==> src/rtl/sfa_pkg.sv <==
// Shared fabric definitions: default data width and occupancy-counter sizing.
// Latency: none (types and constants only).
// Backpressure: not applicable.
package sfa_pkg;

    localparam int SFA_DW = 32;

    // Occupancy counter must represent 0..depth inclusive.
    function automatic int count_w(input int depth);
        return $clog2(depth) + 1;
    endfunction

endpackage

==> src/rtl/sfa_in_buffer_if.sv <==
// Valid/ready word stream between input switch, buffer and PE.
// Latency: none (wires only).
// Backpressure: tready from the sink throttles tvalid/tdata from the source.
interface sfa_in_buffer_if
    import sfa_pkg::*;
#(
    parameter int DW = SFA_DW
);
    logic          tvalid;
    logic          tready;
    logic [DW-1:0] tdata;

    modport master (output tvalid, output tdata, input tready);
    modport slave  (input tvalid, input tdata, output tready);
endinterface

==> src/rtl/sfa_buf_ram.sv <==
// DEPTH x DW storage, one synchronous write port, one asynchronous read port.
// Latency: write visible on read port the cycle after the write edge.
// Backpressure: none; the controller owns all flow control. Contents are not reset.
module sfa_buf_ram #(
    parameter int DEPTH = 4,
    parameter int DW    = 32
) (
    input  logic                     ACLK,
    input  logic                     we,
    input  logic [$clog2(DEPTH)-1:0] waddr,
    input  logic [DW-1:0]            wdata,
    input  logic [$clog2(DEPTH)-1:0] raddr,
    output logic [DW-1:0]            rdata
);
    logic [DW-1:0] mem [DEPTH];

    // Write the tail word; never reset, stale entries are hidden by the empty flag.
    always_ff @(posedge ACLK) begin
        if (we) begin
            mem[waddr] <= wdata;
        end
    end

    assign rdata = mem[raddr];
endmodule

==> src/rtl/sfa_in_buffer.sv <==
// First-word-fall-through input buffer between an input switch and a PE.
// Latency: one cycle from push edge to mo valid; no combinational si->mo path.
// Backpressure: si.tready drops only when full (never follows mo.tready); FLUSH consumes and drops.
module sfa_in_buffer
    import sfa_pkg::*;
#(
    parameter int DEPTH = 4,
    parameter int DW    = SFA_DW
) (
    input  logic                        ACLK,
    input  logic                        ARESET,
    input  logic                        FLUSH,
    sfa_in_buffer_if.slave              si,
    sfa_in_buffer_if.master             mo,
    output logic [count_w(DEPTH)-1:0]   COUNT
);
    localparam int AW = $clog2(DEPTH);
    localparam int CW = count_w(DEPTH);
    localparam logic [CW-1:0] FULL = CW'(DEPTH);

    logic [AW-1:0] wr_ptr;
    logic [AW-1:0] rd_ptr;
    logic [CW-1:0] count;
    logic          in_rdy;
    logic          out_vld;
    logic          push;
    logic          pop;
    logic [DW-1:0] head;

    // Ready is a function of occupancy only, so a full buffer never passes a word through.
    assign in_rdy  = !ARESET && (count != FULL);
    assign out_vld = !ARESET && (count != '0);
    assign push    = si.tvalid && in_rdy;
    assign pop     = out_vld && mo.tready;

    assign si.tready = in_rdy;
    assign mo.tvalid = out_vld;
    assign mo.tdata  = out_vld ? head : '0;
    assign COUNT     = count;

    // Pointers wrap naturally at AW bits; reset beats flush, flush beats any handshake.
    always_ff @(posedge ACLK) begin
        if (ARESET) begin
            wr_ptr <= '0;
            rd_ptr <= '0;
            count  <= '0;
        end else if (FLUSH) begin
            wr_ptr <= '0;
            rd_ptr <= '0;
            count  <= '0;
        end else begin
            if (push) begin
                wr_ptr <= wr_ptr + AW'(1);
            end
            if (pop) begin
                rd_ptr <= rd_ptr + AW'(1);
            end
            case ({push, pop})
                2'b10:   count <= count + CW'(1);
                2'b01:   count <= count - CW'(1);
                default: count <= count;
            endcase
        end
    end

    sfa_buf_ram #(
        .DEPTH (DEPTH),
        .DW    (DW)
    ) u_ram (
        .ACLK  (ACLK),
        .we    (push && !FLUSH),
        .waddr (wr_ptr),
        .wdata (si.tdata),
        .raddr (rd_ptr),
        .rdata (head)
    );
endmodule

==> src/flat_wrapper.sv <==
// flat-port wrapper written by rule: the top's interface ports become plain ports
module sfa_in_buffer_flat import sfa_pkg::*;
#(
    parameter int DEPTH = 4,
    parameter int DW    = SFA_DW
)
  (ACLK, ARESET, FLUSH, COUNT, si_tvalid, si_tdata, si_tready, mo_tvalid, mo_tdata, mo_tready);
  sfa_in_buffer_if #(.DW(DW)) si_i ();
  sfa_in_buffer_if #(.DW(DW)) mo_i ();
  input  logic ACLK;
  input  logic ARESET;
  input  logic FLUSH;
  output logic [count_w(DEPTH)-1:0] COUNT;
  input wire logic [$bits(si_i.tvalid)-1:0] si_tvalid;
  input wire logic [$bits(si_i.tdata)-1:0] si_tdata;
  output wire logic [$bits(si_i.tready)-1:0] si_tready;
  output wire logic [$bits(mo_i.tvalid)-1:0] mo_tvalid;
  output wire logic [$bits(mo_i.tdata)-1:0] mo_tdata;
  input wire logic [$bits(mo_i.tready)-1:0] mo_tready;
  assign si_i.tvalid = si_tvalid;
  assign si_i.tdata = si_tdata;
  assign si_tready = si_i.tready;
  assign mo_tvalid = mo_i.tvalid;
  assign mo_tdata = mo_i.tdata;
  assign mo_i.tready = mo_tready;
  sfa_in_buffer #(.DEPTH(DEPTH), .DW(DW)) u_core (.ACLK(ACLK), .ARESET(ARESET), .FLUSH(FLUSH), .si(si_i), .mo(mo_i), .COUNT(COUNT));
endmodule
==> config.mk <==
export PLATFORM = asap7
export DESIGN_NAME = sfa_in_buffer_flat
export DESIGN_NICKNAME = d
export VERILOG_FILES = /design/src/rtl/sfa_pkg.sv /design/src/rtl/sfa_in_buffer_if.sv /design/src/rtl/sfa_buf_ram.sv /design/src/rtl/sfa_in_buffer.sv /design/src/flat_wrapper.sv
export SDC_FILE = /design/constraint.sdc
export NUM_CORES = 1
export LEC_CHECK = 0
export BUFFER_PORTS_ARGS = -buffer_cell BUFx2_ASAP7_75t_R
export CAP_MARGIN = 25
export CORE_MARGIN = 1
export CORE_UTILIZATION = 60
export CORNER = BC
export DETAILED_ROUTE_END_ITERATION = 8
export GPL_TIMING_DRIVEN = 0
export HOLD_SLACK_MARGIN = 5.0
export PLACE_DENSITY = 0.83
export RECOVER_POWER = 25
export SLEW_MARGIN = 10
export SYNTH_ARGS = -nofsm -noshare
export SYNTH_HDL_FRONTEND = slang
export SYNTH_SLANG_ARGS = --single-unit
==> constraint.sdc <==
# times in ps, capacitances in fF
create_clock -name ACLK -period 220 [get_ports ACLK]
set_clock_uncertainty 5 [all_clocks]
set_input_delay 44 -clock ACLK [delete_from_list [all_inputs] [get_ports ACLK]]
set_output_delay 44 -clock ACLK [all_outputs]
set_load 5 [all_outputs]
==> flow_summary.json <==
{
  "r2r-end": "u_core.u_ram.mem[3][25]",
  "gr-total-overflow": 0,
  "grt_pass1_vias": 7003,
  "cp_data_arrival_time_ps": 220,
  "hold_depth": 3,
  "yosys.area_share.simple_pct": 17.3,
  "path_clk_slew_ps": 11,
  "max_freq_mhz": 3720,
  "final_cell_area_um2": 117,
  "irDropWorstVdd_v": 0.00799,
  "setup_viol_count_final": 36,
  "ys_types": 24,
  "grt_use_total_pct": 12.4,
  "reg2reg_depth": 9,
  "relSlewSlack_pct": 85.1,
  "post_dp_cell_area_um2": 105,
  "holdPathEnd": "u_core.u_ram.mem[2][0]",
  "cts_tree": "built",
  "syn2layout_area_growth_pct": 20.5,
  "port_buffers": 71,
  "numCtsBuffers": 17,
  "yosys.area_share.xor_xnor_pct": 0.494,
  "clockRootBuffer": "BUFx4",
  "nNetsFinal": 982,
  "synth-compound-area-share_pct": 28.5,
  "drtIter0Drc": 165,
  "rows": 46,
  "drc": 0,
  "synth-seq-cells": 137,
  "synth_nets": 836,
  "layout-drive-gt1-share_pct": 43.5,
  "finalWorstSetupSlack_ps": -49.0,
  "synth_area_per_cell_um2": 0.122,
  "clk_latency_ps": 63,
  "fp.dieH_um": 14.7,
  "yosys_warnings": 1,
  "dieWidth_um": 14.7,
  "syn_inst": 799,
  "cp-start-kind": "register",
  "netlist_area_um2": 97.5,
  "fin_util_pct": 74.5,
  "setup_tns_ps": -1556,
  "htreeDepth": 4,
  "wl_per_cell_um": 2.05,
  "start_util_pct": 61.8,
  "drt_first_pass_iters": 4,
  "critical_path_class": "reg -> out",
  "via_count": 7422,
  "worst_pin_slew_ps": 47.7,
  "rsz0062_at_grt": "true",
  "diodes": 0,
  "routabilityCongestion": 0.571,
  "wl_mm": 2.15,
  "r2r-start": "u_core.COUNT[0]",
  "drv_slew": 0,
  "postRouteAntennaNets": 0,
  "vias_per_cell": 7.07,
  "endpoint_kind": "output pin",
  "regToRegSetupSlack_ps": -0.1,
  "hold_start": "si_tdata[0]",
  "period_share_pct": 122,
  "cp_max_fo": 10,
  "static-leakage-power_uw": 0.0846,
  "worstPathRequired_ps": 171,
  "outcome": "finished with violations",
  "period_needed_ps": 269,
  "place.detailed.hpwl_mm": 1.45,
  "synth_ff_type": "DFFHQNx1",
  "power_uw": 2700,
  "synth_comb_area_leader": "compound AO/OA/AOI/OAI gates",
  "grt_max_degree": 17,
  "clock_sinks": 137,
  "async_reset_ff_share_pct": 0,
  "hold_class": "in -> reg",
  "grt_pass1_wl_mm": 3.38,
  "dieArea_um2": 217,
  "ys_seq_area_share_pct": 41.0,
  "core_region_area_um2": 158,
  "pwr_density_cell_mw_per_mm2": 23000,
  "cts_buffer_depth": 2,
  "cap_viol_max_count": 0,
  "holdWs_ps": 6.74,
  "hold_viol_final": 0,
  "io_pins": 74,
  "violations": "negative setup slack",
  "synthAdderAreaFrac_pct": 0
}
cell families (layout without fill, tap and decap cells):
family,count (synthesis),in the layout
flip-flops,137,137
AO/OA/AOI/OAI,266,266
XOR/XNOR,3,3
buffers and inverters,203,362
AND/OR/NAND/NOR,190,190
cells in the mapped netlist (5+ instances only):
library cell	count	area (um2)
DFFHQNx1	137	39.9
INVx1	136	5.95
AND3x1	104	9.10
AO21x2	74	7.55
OA211x2	67	7.81
NAND2x1	66	5.77
AO21x1	57	4.99
BUFx2	44	3.21
OA21x2	34	3.47
AOI21x1	32	3.73
BUFx3	9	0.787
BUFx6f	9	1.31
AND2x2	5	0.437
NOR2x1	5	0.437
stage by stage:
stage	instances	setup slack, ps
floorplan	799	22.3
global placement	962	-2.55
detailed placement	962	-3.13
CTS	1035	-48.5
global route	1050	-55.3
finish	1050	-49.0
layout by cell type, fill, tap and decap left out, drive strengths merged:
| master | synthesis | final |
|---|---|---|
| AND2 | 6 | 6 |
| AND3 | 104 | 104 |
| AO21 | 131 | 131 |
| AOI21 | 32 | 32 |
| AOI22 | 1 | 1 |
| BUF | 66 | 220 |
| DFFHQN | 137 | 137 |
| INV | 137 | 142 |
| NAND2 | 68 | 68 |
| NOR2 | 5 | 5 |
| OA21 | 34 | 34 |
| OA211 | 67 | 67 |
| OAI21 | 1 | 1 |
| OR3 | 4 | 4 |
| OR4 | 3 | 3 |
| XNOR2 | 2 | 2 |
| XOR2 | 1 | 1 |
where the power goes:
part / switching, uW / internal (uW)
logic: 158 / 222
clock network: 400 / 749
registers: 69.7 / 1100
how the worst max path moves through the flow:
stage,start,to,slack (ps),cells past startpoint
global route,register,mo_tdata[13],-55,5
detailed placement,u_core.COUNT[2],mo_tdata[31],-3,6
CTS,register,mo_tdata[0],-48,6
floorplan,u_core.COUNT[2],mo_tdata[11],22,5
finish,register,mo_tdata[16],-49,5
global placement,u_core.COUNT[2],mo_tdata[31],-3,6
critical path, cell delays in order (launching register included):
cell	delay (ps)
DFFHQNx1	41
BUFx3	27
BUFx3	24
OA211x2	26
OA21x2	17
BUFx2	19
cell type report:
class | instances | area [um2]
Fill cell | 771 | 40.2
Clock inverter | 5 | 0.437
Clock buffer | 27 | 5.76
Buffer | 66 | 7.20
Multi-Input combinational cell | 459 | 45.3
Sequential cell | 137 | 40.0
Inverter | 137 | 6.02
Timing Repair Buffer | 127 | 10.0
Tap cell | 92 | 2.68
metal layers:
| metal | vias up | global-route usage, % | wire [um] |
|---|---|---|---|
| M3 | 496 | 25.8 | 1080 |
| M7 | - | 0 | 0 |
| M1 | 2945 | - | - |
| M4 | 66 | 4.67 | 263 |
| M5 | 0 | 2.74 | 45 |
| M2 | 3915 | 27.1 | 766 |
| M6 | 0 | 0 | 0 |
registers in the layout, indices dropped and copies added (netlist names), named ones only:
register,cells
u_core.COUNT,3
u_core.rd_ptr,2
u_core.u_ram.mem,128
u_core.wr_ptr,2
what timing repair did:
action                                  in CTS  in global routing
pin swaps                                    3                  2
setup buffers                                8                  5
gates resized for setup                     59                 10
hold endpoints to repair                   128                 11
hold buffers                                32                 11
gates cloned                                 1                  0
endpoints found under the setup margin      33                 34
Note: power is estimated with default switching activity, not from simulation.
